[src/rtl/fir_tap_seq.sv]
// fir_tap_seq: per-sample tap sequencer for a regfile-backed FIR.
// Each accepted sample is written into a circular history buffer and then
// the NTAPS most recent samples x[n-k] are read back and streamed to the MAC
// with their tap index. Taps older than the samples seen since reset/clr
// are presented as zero so the first outputs start from a clean history.
// The buffer wraps on DEPTH entries. DEPTH is expected to equal 2**ADDR_W.
//
// Frame timing (E0 = acceptance edge):
//   E0          : write issued (rf_wen for one cycle)
//   E1..E(N)    : reads issued for k = 0..N-1, one per cycle
//   E2..E(N+1)  : m_valid with tap k, one cycle after its read
// The final read is issued on the same edge that returns the sequencer to
// IDLE, so s_ready is already high while that read is in flight and the
// next sample can be taken at E(N+1). Throughput is one sample per N+1
// cycles, and s_ready and busy are never high together.
module fir_tap_seq #(
  parameter int DEPTH  = 64,
  parameter int ADDR_W = 6,
  parameter int WIDTH  = 16,
  parameter int NTAPS  = 32
) (
  input  logic                     clk2,
  input  logic                     rstn,
  input  logic                     clr,
  input  logic                     s_valid,
  output logic                     s_ready,
  input  logic signed [WIDTH-1:0]  s_data,
  output logic                     rf_wen,
  output logic [ADDR_W-1:0]        rf_waddr,
  output logic signed [WIDTH-1:0]  rf_din,
  output logic                     rf_ren,
  output logic [ADDR_W-1:0]        rf_raddr,
  input  logic signed [WIDTH-1:0]  rf_dout,
  output logic                     m_valid,
  output logic signed [WIDTH-1:0]  m_data,
  output logic [ADDR_W-1:0]        m_tap,
  output logic                     m_first,
  output logic                     m_last,
  output logic                     busy
);

  typedef enum logic [1:0] {IDLE, WRITE, READ} state_t;

  localparam logic [ADDR_W-1:0] LAST_TAP  = ADDR_W'(NTAPS - 1);
  localparam logic [ADDR_W-1:0] LAST_ADDR = ADDR_W'(DEPTH - 1);
  localparam logic [ADDR_W:0]   FILL_MAX  = (ADDR_W+1)'(NTAPS);
  localparam logic [ADDR_W:0]   DEPTH_EXT = (ADDR_W+1)'(DEPTH);

  state_t              state;
  logic [ADDR_W-1:0]   wptr;
  logic [ADDR_W:0]     fill;       // samples held before the current one
  logic [ADDR_W:0]     fill_now;   // samples held including the current one
  logic [ADDR_W-1:0]   tap_p0;     // tap index of the read in flight
  logic                first_p0;
  logic                last_p0;
  logic                keep_p0;    // read in flight carries real history
  logic                keep_p1;    // m_data passes rf_dout, else forced to 0
  logic [ADDR_W-1:0]   issue_k;
  logic                issue_last;

  // Saturating history count: one more sample, capped at the tap count.
  function automatic logic [ADDR_W:0] fill_sat(input logic [ADDR_W:0] f);
    if (f >= FILL_MAX) return FILL_MAX;
    return f + (ADDR_W+1)'(1);
  endfunction

  // Circular address (base - k) modulo DEPTH.
  function automatic logic [ADDR_W-1:0] wrap_sub(input logic [ADDR_W-1:0] base,
                                                 input logic [ADDR_W-1:0] k);
    logic [ADDR_W:0] t;
    if (base >= k) return base - k;
    t = {1'b0, base} + DEPTH_EXT - {1'b0, k};
    return t[ADDR_W-1:0];
  endfunction

  // Circular address base + 1 modulo DEPTH.
  function automatic logic [ADDR_W-1:0] wrap_inc(input logic [ADDR_W-1:0] base);
    if (base == LAST_ADDR) return '0;
    return base + ADDR_W'(1);
  endfunction

  // Tap index to be issued on the coming edge while in WRITE or READ.
  always_comb begin
    issue_k    = (state == WRITE) ? '0 : tap_p0 + ADDR_W'(1);
    issue_last = (issue_k == LAST_TAP);
  end

  // Sequencer, read-issue stage (_p0) and MAC output stage (_p1).
  always_ff @(posedge clk2 or negedge rstn) begin
    if (!rstn) begin
      state    <= IDLE;
      wptr     <= '0;
      fill     <= '0;
      fill_now <= '0;
      s_ready  <= 1'b0;
      rf_wen   <= 1'b0;
      rf_waddr <= '0;
      rf_din   <= '0;
      rf_ren   <= 1'b0;
      rf_raddr <= '0;
      tap_p0   <= '0;
      first_p0 <= 1'b0;
      last_p0  <= 1'b0;
      keep_p0  <= 1'b0;
      m_valid  <= 1'b0;
      m_tap    <= '0;
      m_first  <= 1'b0;
      m_last   <= 1'b0;
      keep_p1  <= 1'b0;
    end else if (clr) begin
      state   <= IDLE;
      wptr    <= '0;
      fill    <= '0;
      s_ready <= 1'b1;
      rf_wen  <= 1'b0;
      rf_ren  <= 1'b0;
      m_valid <= 1'b0;
      keep_p1 <= 1'b0;
    end else begin
      // --- stage p1: regfile data for the read issued last cycle is due now
      m_valid <= rf_ren;
      m_tap   <= tap_p0;
      m_first <= first_p0;
      m_last  <= last_p0;
      keep_p1 <= rf_ren & keep_p0;

      // --- stage p0: sequencer issues writes and reads
      rf_wen <= 1'b0;
      rf_ren <= 1'b0;
      case (state)
        IDLE: begin
          if (s_valid && s_ready) begin
            state    <= WRITE;
            s_ready  <= 1'b0;
            rf_wen   <= 1'b1;
            rf_waddr <= wptr;
            rf_din   <= s_data;
            fill_now <= fill_sat(fill);
          end else begin
            s_ready <= 1'b1;
          end
        end
        WRITE, READ: begin
          rf_ren   <= 1'b1;
          rf_raddr <= wrap_sub(wptr, issue_k);
          tap_p0   <= issue_k;
          first_p0 <= (issue_k == '0);
          last_p0  <= issue_last;
          keep_p0  <= ({1'b0, issue_k} < fill_now);
          if (issue_last) begin
            state   <= IDLE;
            s_ready <= 1'b1;
            wptr    <= wrap_inc(wptr);
            fill    <= fill_now;
          end else begin
            state <= READ;
          end
        end
        default: state <= IDLE;
      endcase
    end
  end

  assign busy   = (state != IDLE);
  assign m_data = keep_p1 ? rf_dout : '0;

endmodule

[config.mk]
export PLATFORM = ihp-sg13g2
export DESIGN_NAME = fir_tap_seq
export DESIGN_NICKNAME = d
export VERILOG_FILES = /design/src/rtl/fir_tap_seq.sv
export SDC_FILE = /design/constraint.sdc
export NUM_CORES = 1
export LEC_CHECK = 0
export ABC_AREA = 1
export BUFFER_PORTS_ARGS = -buffer_cell sg13g2_buf_2
export CORE_ASPECT_RATIO = 0.9
export CORE_UTILIZATION = 53
export DETAILED_ROUTE_END_ITERATION = 16
export MAX_ROUTING_LAYER = Metal4
export PLACE_DENSITY = 0.93
export SYNTH_ARGS = -nofsm -noshare
export SYNTH_HDL_FRONTEND = slang
export SYNTH_SLANG_ARGS = --single-unit
[constraint.sdc]
create_clock -name clk2 -period 1.7 [get_ports clk2]
set_input_delay 0.34 -clock clk2 [delete_from_list [all_inputs] [get_ports clk2]]
set_output_delay 0.34 -clock clk2 [all_outputs]
set_load 0.01 [all_outputs]
==> out/results.ini, run 1 <==
[outcome]
status=finished with violations
violations=fanout limit

[worst_setup_path]
crit_top_cell=nand2_2
cpPeakStageDelay_ns=0.22
critPathTopFamily=simple AND/OR/NAND/NOR gates
critPathRequiredTime_ns=1.91
setup.worst_path.start_class=register
crit_type=register to register
path_buf_inv=3
worstPathMaxFanout=7
end_kind=register
crit_arrival_ns=1.72
slowest_stage=dfrbpq_1
path_cells=nand2_2, nor3_2, a21oi_2, o21ai_1, inv_2, nor2b_2, nand2_2, nand2_2, buf_1, inv_4, nand2_1, o21ai_1

[clocking]
hold_buffers=0
insertion_delay_ns=0.33
cts_sinks=71
post_cts_resized=0
cts.clk_slew.worst_paths_ns=0.03
h-tree-depth=4
cts_buffer_depth=2
post-cts-setup-buffers=0
cts_tree=done
cts-buffers-inserted=17
cts_root_buf=buf_4

[drt]
vias_per_cell=5.80
drt-pass1-iter-count=4
ant_nets=0
drtIter0Drc=192
wl_per_cell_microns=25.1
post-route-drc-count=0
drt_wl_total_mm=12.1
vias=2803

[min_path]
hold_class=input port to register

[yosys]
synth_top_area_cell=dfrbpq_1
yosysUniqueCellTypes=29
syn_avg_cell_area_sq_um=17.0
synth_nets=384
yosysSeqAreaShare_pct=58.6
synth_area_leaders=dfrbpq_1 59%, nand2_1 7.7%, mux2_1 5.8%
synthesis.area_sq_um=5930
ys_warn_count=1
synth-seq-cells=71
yosysTopAreaCellShare_pct=58.6
synth_cells=348

[finish]
fin_nets=512
synthToLayoutAreaGrowth_pct=23.5
drive_gt1_share_pct=26.7
fillers=490
antenna_cells=0

[power_and_ir_drop]
ir_worst_vdd_v=0.00502
p_leak_nw=278
p_per_area_nw_per_um2=692
p_total_mw=5.07

[sta]
finalCritPeriodShare_pct=89.3
tns_ns=0
min_period_ns=1.52
slew_headroom_pct=84.0
hold_ws_ns=0.203
slew_viol_final=0
setup_viol=0
drv_fanout=1
worst_slew_pin_slew_ns=0.400
skew_ns=0.00510
clock.fmax_mhz=659
finalHoldViolCount=0
rsz0062_at_grt=false

[floorplan]
ios=93
core_sq_um=10900
taps=0
die_y_microns=135
start_util_pct=54.4
dieWidth_microns=147
dieArea_sq_um=19800
rows=26

[global_routing]
antenna_found_initial=0
grt_pass1_wl_mm=18.5
grtUsageTotal_pct=11.9
first_global_vias=2720
grt_overflow=0
grt_start_max_net_pins=17

[placement]
gp_congestion=0.669
portBuffers=92
place_hpwl_mm=9.57

[flow_run]
drv_cap=0

cell usage in the layout (no fill, tap or decap):
cell type and n:
dfrbpq_1 71, nand3b_1 1, nand2b_1 4, or2_1 2
nor3_2 2, a21o_1 1, buf_2 92, nor3_1 7
inv_1 55, nand3_1 9, nor4_1 1, and3_1 1
o21ai_1 37, nor2_1 26, and2_1 3, nand4_1 1
xor2_1 1, nor2b_1 4, mux2_1 19, nand2_1 63
nand2_2 12, nor2b_2 1, buf_8 16, a21oi_2 1
buf_1 25, inv_4 1, xnor2_1 8, buf_4 1
a21oi_1 14, a22oi_1 1, inv_2 3
cell families after synthesis:
family,share of synthesized area (%)
AO/OA/AOI/OAI,8.44
XOR/XNOR,2.20
buffers and inverters,5.81
flip-flops,58.6
multiplexers,5.81
AND/OR/NAND/NOR,19.1
area by class of cell:
| class | instances | area [sq um] | share of cell area, % |
|---|---|---|---|
| Clock inverter | 9 | 49.0 | 0.669 |
| Inverter | 50 | 283 | 3.86 |
| Sequential cell | 71 | 3480 | 47.5 |
| Multi-Input combinational cell | 219 | 2110 | 28.8 |
| Clock buffer | 17 | 392 | 5.35 |
| Timing Repair Buffer | 117 | 1020 | 13.9 |
stage by stage:
| stage | utilization (%) | instances | setup WS, ns | cell area, sq um |
|---|---|---|---|---|
| 2_1_floorplan | - | 348 | 0.456 | 5930 |
| 3_3_place_gp | 63.2 | 457 | 0.223 | 6890 |
| 3_5_place_dp | 63.2 | 457 | 0.157 | 6890 |
| 4_1_cts | 67.2 | 483 | 0.202 | 7330 |
| 5_1_grt | 67.2 | 483 | 0.0561 | 7330 |
| 6_report | 67.2 | 483 | 0.183 | 7330 |
final timing paths:
check | from | slack [ns] | depth (start not counted) | to
min reg2reg | fill[6] | 0.29 | 1 | fill[6]
min in group asynchronous | rstn | 0.24 | 1 | rf_din[8]
max reg2reg | tap_p0[0] | 0.18 | 12 | fill[2]
max in group asynchronous | rstn | 0.99 | 3 | rf_raddr[2]
max | tap_p0[0] | 0.18 | 12 | fill[2]
min | s_data[6] | 0.20 | 2 | rf_din[6]
metal layers:
layer	part of all wire, %	global-route usage [%]	wire length [microns]
Metal2	55	23.9	6710
Metal3	40	11.8	4910
Metal4	4.3	0	516
Metal5	0	-	0
Yosys cell counts:
cell	count
a22oi_1	1
inv_2	3
and2_1	3
nand2_1	63
nor3_1	7
buf_2	2
nand2_2	12
buf_1	6
nand4_1	1
and3_1	1
nand3_1	9
nand3b_1	1
inv_4	1
or2_1	2
mux2_1	19
inv_1	46
nor4_1	1
nand2b_1	4
nor3_2	2
nor2b_2	1
a21oi_1	14
xor2_1	1
xnor2_1	8
a21oi_2	1
a21o_1	1
nor2b_1	4
dfrbpq_1	71
nor2_1	26
o21ai_1	37
sequential cells by signal, summed over array words and instances, names as in the netlist:
| signal | cells |
|---|---|
| rf_din | 16 |
| last_p0 | 1 |
| rf_raddr | 6 |
| m_tap | 6 |
| state | 2 |
| m_valid | 1 |
| m_first | 1 |
| rf_ren | 1 |
| keep_p1 | 1 |
| rf_waddr | 6 |
| fill | 7 |
| s_ready | 1 |
| rf_wen | 1 |
| keep_p0 | 1 |
| fill_now | 6 |
| m_last | 1 |
| wptr | 6 |
| tap_p0 | 6 |
| first_p0 | 1 |
power breakdown:
| group | total (mW) | internal (mW) | switching (mW) |
|---|---|---|---|
| clock | 1.17 | 0.723 | 0.451 |
| sequential | 2.89 | 2.75 | 0.142 |
| combinational | 1.01 | 0.444 | 0.561 |
(Power assumes the default switching activity.)
==> run 2, diff against run 1 <==
ABC_AREA = default   (was 1)
CORE_UTILIZATION = 48   (was 53)
PLACE_DENSITY = 0.88   (was 0.93)
clock period = 1.3 ns   (was 1.7 ns; I/O delays follow)
==> run 2 against run 1 <==
The flow still finishes with violations (fanout limit). Register-to-register slack got worse by 0.17 ns. Synthesized area up 4.8%. Sequential cell count unchanged. Non-clock buffer count up 42. Clock skew about the same. Maximum frequency increased by 18%. Sequential share of layout area shrank 3.4 points. Critical path depth is 4 lower. Critical endpoint is now rf_raddr[5].
==> out/results.ini, run 2 <==
[flow_run]
drv_cap=0  ; unchanged

[sta]
finalHoldViolCount=0  ; unchanged
rsz0062_at_grt=true  ; was false
skew_ns=0.00535  ; was 0.00510 ns
clock.fmax_mhz=776  ; was 659 MHz
worst_slew_pin_slew_ns=0.267  ; was 0.400 ns
slew_viol_final=0  ; unchanged
setup_viol=0  ; unchanged
tns_ns=0  ; unchanged
finalCritPeriodShare_pct=99.1  ; was 89.3%
min_period_ns=1.29  ; was 1.52 ns
drv_fanout=1  ; unchanged
slew_headroom_pct=89.4  ; was 84.0%

[min_path]
hold_class=input port to register  ; unchanged

[finish]
max_flop_register=rf_din  ; unchanged
top_regs=rf_din: 16 flops, fill: 7 flops  ; unchanged
final_common_cell=buf_2  ; unchanged
largest_reg_flops=16  ; unchanged
final_area_sq_um=7910  ; was 7330 sq um
drive_gt1_share_pct=28.6  ; was 26.7%
synthToLayoutAreaGrowth_pct=27.2  ; was 23.5%
fin_nets=525  ; was 512
mostFrequentLayoutCells=100 x buf_2, 66 x dfrbpq_1, 54 x buf_1, 30 x o21ai_1  ; was 92 x buf_2, 71 x dfrbpq_1, 63 x nand2_1, 55 x inv_1, 37 x o21ai_1
antenna_cells=0  ; unchanged

[placement]
placed_area_sq_um=7290  ; was 6890 sq um
gp_congestion=0.621  ; was 0.669
place_hpwl_mm=9.58  ; was 9.57 mm
portBuffers=92  ; unchanged

[floorplan]
rows=28  ; was 26
start_util_pct=49.2  ; was 54.4%
ios=93  ; unchanged
dieWidth_microns=155  ; was 147 microns
dieArea_sq_um=22200  ; was 19,800 sq um
core_sq_um=12700  ; was 10,900 sq um
die_y_microns=143  ; was 135 microns
taps=0  ; unchanged

[worst_setup_path]
path_buf_inv=1  ; was 3
cpPeakStageDelay_ns=0.23  ; was 0.22 ns
crit_top_cell=nand3_1  ; was nand2_2
end_kind=register  ; unchanged
crit_type=register to register  ; unchanged
setup.worst_path.start_class=register  ; unchanged
worstPathMaxFanout=7  ; unchanged
critPathTopFamily=simple AND/OR/NAND/NOR gates  ; unchanged
critPathRequiredTime_ns=1.52  ; was 1.91 ns
slowest_stage=dfrbpq_2  ; was dfrbpq_1
path_cells=and3_1, nand3_1, a21oi_2, xor2_1, buf_1, nand2_1, or3_1, nand3_1  ; was nand2_2, nor3_2, a21oi_2, o21ai_1, inv_2, nor2b_2, nand2_2, nand2_2, buf_1, inv_4, nand2_1, o21ai_1
crit_arrival_ns=1.50  ; was 1.72 ns

[clocking]
cts-buffers-inserted=17  ; unchanged
insertion_delay_ns=0.33  ; about the same
h-tree-depth=4  ; unchanged
cts.clk_slew.worst_paths_ns=0.03  ; about the same
cts_sinks=71  ; unchanged
cts_root_buf=buf_4  ; unchanged
cts_tree=done  ; unchanged
cts_buffer_depth=2  ; unchanged
hold_buffers=0  ; unchanged

[drt]
post-route-drc-count=0  ; unchanged
wl_metal2_mm=6.70  ; was 6.71 mm
wl_metal3_mm=5.31  ; was 4.91 mm
drtIter0Drc=183  ; was 192
vias=2899  ; was 2,803
vias_per_cell=5.84  ; was 5.80
wl_per_cell_microns=25.2  ; was 25.1 microns
drt_wl_total_mm=12.5  ; was 12.1 mm
ant_nets=0  ; unchanged
drt-pass1-iter-count=4  ; unchanged
wl_metal4_microns=483  ; was 516 microns

[yosys]
synth-seq-cells=71  ; unchanged
synth-main-ff-cell=dfrbpq_1  ; unchanged
synth_cells=325  ; was 348
synthesis.area_sq_um=6220  ; was 5930 sq um
syn_avg_cell_area_sq_um=19.1  ; was 17.0 sq um
synth_top_area_cell=dfrbpq_1  ; unchanged
yosysUniqueCellTypes=36  ; was 29
yosysSeqAreaShare_pct=55.9  ; was 58.6%
synth_area_leaders=dfrbpq_1 56%, mux2_1 7.9%, xnor2_1 4.4%  ; was dfrbpq_1 59%, nand2_1 7.7%, mux2_1 5.8%
yosysTopAreaCellShare_pct=55.9  ; was 58.6%
synth_nets=361  ; was 384
ys_warn_count=1  ; unchanged
post-synth-top-count-cell=dfrbpq_1  ; unchanged
synth_common_cells=71 x dfrbpq_1, 30 x o21ai_1, 27 x mux2_1, 27 x nand2_1, 20 x and2_1  ; was 71 x dfrbpq_1, 63 x nand2_1, 46 x inv_1, 37 x o21ai_1, 26 x nor2_1

[global_routing]
first_global_vias=2847  ; was 2,720
grt_overflow=0  ; unchanged
grt_pass1_wl_mm=18.8  ; was 18.5 mm
grt_start_max_net_pins=17  ; unchanged
antenna_found_initial=0  ; unchanged
grtUsageTotal_pct=10.6  ; was 11.9%

[power_and_ir_drop]
sw_frac_of_total_pct=21.9  ; was 22.8%
power_frac_clock_pct=23.7  ; was 23.2%
p_per_area_nw_per_um2=825  ; was 692 nW/um^2
p_switching_mw=1.43  ; was 1.15 mW
comb_power_share_pct=20.2  ; was 19.8%
ir_worst_vdd_v=0.0173  ; was 0.00502 V
seq_power_share_pct=56.1  ; was 57.0%
p_leak_nw=355  ; was 278 nW
intPower_mw=5.10  ; was 3.92 mW

[outcome]
violations=fanout limit  ; unchanged
status=finished with violations  ; unchanged

==> run 2: changes by cell type in the layout (fill, tap and decap cells not counted), moves of 7 or more <==
cell	before	now
nand2_1	63	27
buf_1	25	54
inv_1	55	26
and2_1	3	20
nand2_2	12	1
xnor2_1	8	19
buf_2	92	100
mux2_1	19	27
nor2_1	26	18
a22oi_1	1	8
o21ai_1	37	30
==> run 2: path summary, 6_finish.rpt <==
check / startpoint / endpoint / slack, ns / depth (start not counted)
worst max register to register: tap_p0[0] / rf_raddr[5] / 0.01 / 8
worst min register to register: keep_p0 / keep_p1 / 0.28 / 1
min in group asynchronous: rstn / rf_waddr[5] / 0.17 / 1
worst min-delay path: s_data[9] / rf_din[9] / 0.12 / 2
worst max-delay path: tap_p0[0] / rf_raddr[5] / 0.01 / 8
max in group asynchronous: rstn / rf_din[4] / 0.74 / 3
==> run 2: kinds of logic after synthesis <==
logic type	after synthesis	share of synthesized area, %
flip-flops	71	55.9
AND/OR/NAND/NOR	114	16.8
AO/OA/AOI/OAI	58	9.42
multiplexers	27	7.88
XOR/XNOR	23	5.37
buffers and inverters	32	4.64
==> run 2: cell type report <==
type | instances | area [sq um]
clock buffers | 17 | 392
flip-flops and latches | 71 | 3490
repair buffers | 159 | 1410
multi-input cells | 222 | 2470
inverters | 18 | 99.8
clock inverters | 9 | 49.0
fillers | 605 | 4740
==> run 2: repair_timing <==
action,4_1_cts,5_1_grt
setup endpoints to repair,2,3
gates resized for setup,2,8
setup buffers,3,13
pin swaps,3,13
hold endpoints to repair,0,0
==> run 2: metrics by stage <==
stage | worst slack [ns] | util [%] | cells | hold WS, ns | power (mW)
floorplan | 0.0713 | - | 325 | 0.253 | 4.40
global placement | 0.0623 | 57.7 | 454 | 0.266 | 4.85
detailed placement | -0.0549 | 57.7 | 454 | 0.273 | 4.90
CTS | 0.00346 | 61.4 | 483 | 0.0915 | 6.49
global route | -0.0506 | 62.5 | 496 | 0.0850 | 6.83
finish | 0.0119 | 62.5 | 496 | 0.117 | 6.53
==> run 2: power by group through the flow <==
stage                     clock (mW)  sequential, mW  combinational, mW
after global placement             0            3.67               1.18
after detailed placement           0            3.68               1.22
after CTS                       1.59            3.66               1.25
after floorplan                    0            3.71              0.691
after global routing            1.69            3.70               1.44
final                           1.55            3.66               1.32
==> run 2: routing by layer <==
layer,GRT usage [%],share of wire (%),up-vias
Metal2,19.6,54,1321
Metal4,0,3.9,0
Metal5,-,0,-
Metal3,11.7,42,78
Metal1,-,-,1500
==> run 3, diff against run 2 <==
PLACE_DENSITY = 0.81   (was 0.88)
==> run 3 against run 2 <==
Combinational power is 8% lower. The flow still finishes with violations (fanout limit). Register-to-register slack hardly changed. Sequential power hardly changed. Final area is 1.3% lower. Largest cell class unchanged.
==> out/results.ini, run 3 (synthesized netlist as in run 2, its figures left out) <==
[outcome]
status=finished with violations  ; unchanged
violations=fanout limit  ; unchanged

[placement]
pre_cts_ws_ns=-0.00306  ; was -0.0549 ns
place_hpwl_mm=9.16  ; was 9.58 mm
portBuffers=92  ; unchanged
gp_congestion=0.638  ; was 0.621
placed_area_sq_um=7250  ; was 7290 sq um

[power_and_ir_drop]
p_total_mw=6.42  ; was 6.53 mW
p_leak_nw=356  ; was 355 nW
ir_worst_vdd_v=0.0126  ; was 0.0173 V
p_per_area_nw_per_um2=822  ; was 825 nW/um^2

[finish]
drive_gt1_share_pct=29.4  ; was 28.6%
antenna_cells=0  ; unchanged
multi_input_area_sq_um=2470  ; about the same
fin_nets=515  ; was 525
final_common_cell=buf_2  ; unchanged
final_util_pct=61.7  ; was 62.5%
final_area_sq_um=7800  ; was 7910 sq um
top_regs=rf_din: 16 flops, fill: 7 flops  ; unchanged
max_flop_register=rf_din  ; unchanged
regArea_sq_um=3490  ; about the same
synthToLayoutAreaGrowth_pct=25.5  ; was 27.2%
mostFrequentLayoutCells=100 x buf_2, 65 x dfrbpq_1, 46 x buf_1, 30 x o21ai_1, 27 x mux2_1  ; was 100 x buf_2, 66 x dfrbpq_1, 54 x buf_1, 30 x o21ai_1
largest_reg_flops=16  ; unchanged
fillers=642  ; was 605

[drt]
post-route-drc-count=0  ; unchanged
vias_per_cell=5.70  ; was 5.84
wl_per_cell_microns=24.2  ; was 25.2 microns
vias=2768  ; was 2,899
drt_wl_total_mm=11.8  ; was 12.5 mm
drt-pass1-iter-count=4  ; unchanged
drtIter0Drc=179  ; was 183
ant_nets=0  ; unchanged

[worst_setup_path]
path_cells=nand2b_2, nand3_1, o21ai_1, nor3_2, nor4_2, or3_1, nand3_1  ; was and3_1, nand3_1, a21oi_2, xor2_1, buf_1, nand2_1, or3_1, nand3_1
crit_top_cell=nand3_1  ; unchanged
cpPeakStageDelay_ns=0.27  ; was 0.23 ns
setup.worst_path.start_class=register  ; unchanged
critPathRequiredTime_ns=1.50  ; was 1.52 ns
worstPathMaxFanout=5  ; was 7
crit_arrival_ns=1.49  ; was 1.50 ns
crit_type=register to register  ; unchanged
critPathTopFamily=simple AND/OR/NAND/NOR gates  ; unchanged
slowest_stage=o21ai_1  ; was dfrbpq_2
end_kind=register  ; unchanged
path_buf_inv=0  ; was 1

[sta]
slew_headroom_pct=88.1  ; was 89.4%
slew_viol_final=0  ; unchanged
rsz0062_at_grt=true  ; unchanged
hold_ws_ns=0.120  ; was 0.117 ns
finalHoldViolCount=0  ; unchanged
drv_fanout=1  ; unchanged
fin_ws_ns=0.0117  ; was 0.0119 ns
skew_ns=0.00433  ; was 0.00535 ns
finalCritPeriodShare_pct=99.1  ; about the same
clock.fmax_mhz=776  ; about the same
worst_slew_pin_slew_ns=0.299  ; was 0.267 ns
min_period_ns=1.29  ; about the same
setup_viol=0  ; unchanged

[clocking]
cts_buffer_depth=2  ; unchanged
h-tree-depth=4  ; unchanged
insertion_delay_ns=0.33  ; about the same
cts_tree=done  ; unchanged
cts_root_buf=buf_4  ; unchanged
cts.clk_slew.worst_paths_ns=0.03  ; about the same
hold_buffers=0  ; unchanged
cts-buffers-inserted=17  ; unchanged
cts_sinks=71  ; unchanged

[floorplan]
dieArea_sq_um=22200  ; unchanged
rows=28  ; unchanged
ios=93  ; unchanged
start_util_pct=49.2  ; unchanged
die_y_microns=143  ; unchanged
dieWidth_microns=155  ; unchanged
taps=0  ; unchanged
core_sq_um=12700  ; unchanged

[global_routing]
grt_overflow=0  ; unchanged
antenna_found_initial=0  ; unchanged
grtUsageTotal_pct=10.3  ; was 10.6%
first_global_vias=2910  ; was 2,847
grt_start_max_net_pins=17  ; unchanged
grt_pass1_wl_mm=18.7  ; was 18.8 mm

[flow_run]
drv_cap=0  ; unchanged

[min_path]
hold_class=input port to register  ; unchanged

[run 3: cell count changes in the layout (fill, tap and decap cells not counted)]
| cell | change |
|---|---|
| inv_2 | +2 |
| buf_8 | -2 |
| dfrbpq_1 | -1 |
| dfrbpq_2 | +1 |
| nand2_2 | +1 |
| inv_1 | -2 |
| nor3_2 | -1 |
| nand2_1 | -1 |
| nor3_1 | +1 |
| buf_1 | -8 |
[run 3: area by class of cell]
type	instances	area share [%]
clock inverter	9	0.628
sequential	71	44.7
timing repair buffer	149	16.7
clock buffer	17	5.02
multi-input combinational	222	31.6
inverter	18	1.33
[run 3: stage by stage]
| step | cells | TNS, ns |
|---|---|---|
| after CTS | 476 | 0 |
| after floorplan | 325 | 0 |
| after global routing | 486 | -0.211 |
| final | 486 | 0 |
| after global placement | 449 | 0 |
| after detailed placement | 449 | -0.00306 |
[run 3: power breakdown]
group	internal (mW)	switching [mW]
logic	0.604	0.616
registers	3.50	0.162
clock network	0.946	0.593
[run 3: final timing paths]
path | slack (ns) | to | cells after the start | start
max | 0.01 | rf_raddr[5] | 7 | state[1]
min | 0.12 | rf_din[2] | 2 | s_data[2]
max reg2reg | 0.01 | rf_raddr[5] | 7 | state[1]
min reg2reg | 0.27 | fill[6] | 1 | fill[6]
max in group asynchronous | 0.75 | m_tap[5] | 3 | rstn
min in group asynchronous | 0.30 | rf_waddr[3] | 2 | rstn
[run 3: per-layer routing]
| metal | track usage [%] | up-vias | wire length (microns) |
|---|---|---|---|
| Metal5 | - | - | 0 |
| Metal1 | - | 1473 | - |
| Metal4 | 0.106 | 0 | 178 |
| Metal3 | 11.1 | 47 | 5080 |
| Metal2 | 19.4 | 1248 | 6510 |
[run 3: timing repair]
action	CTS	global route
setup endpoints to repair	1	11
setup buffers	1	10
pin swaps	1	15
hold endpoints to repair	0	0
gates cloned	0	0
resized for setup	0	14
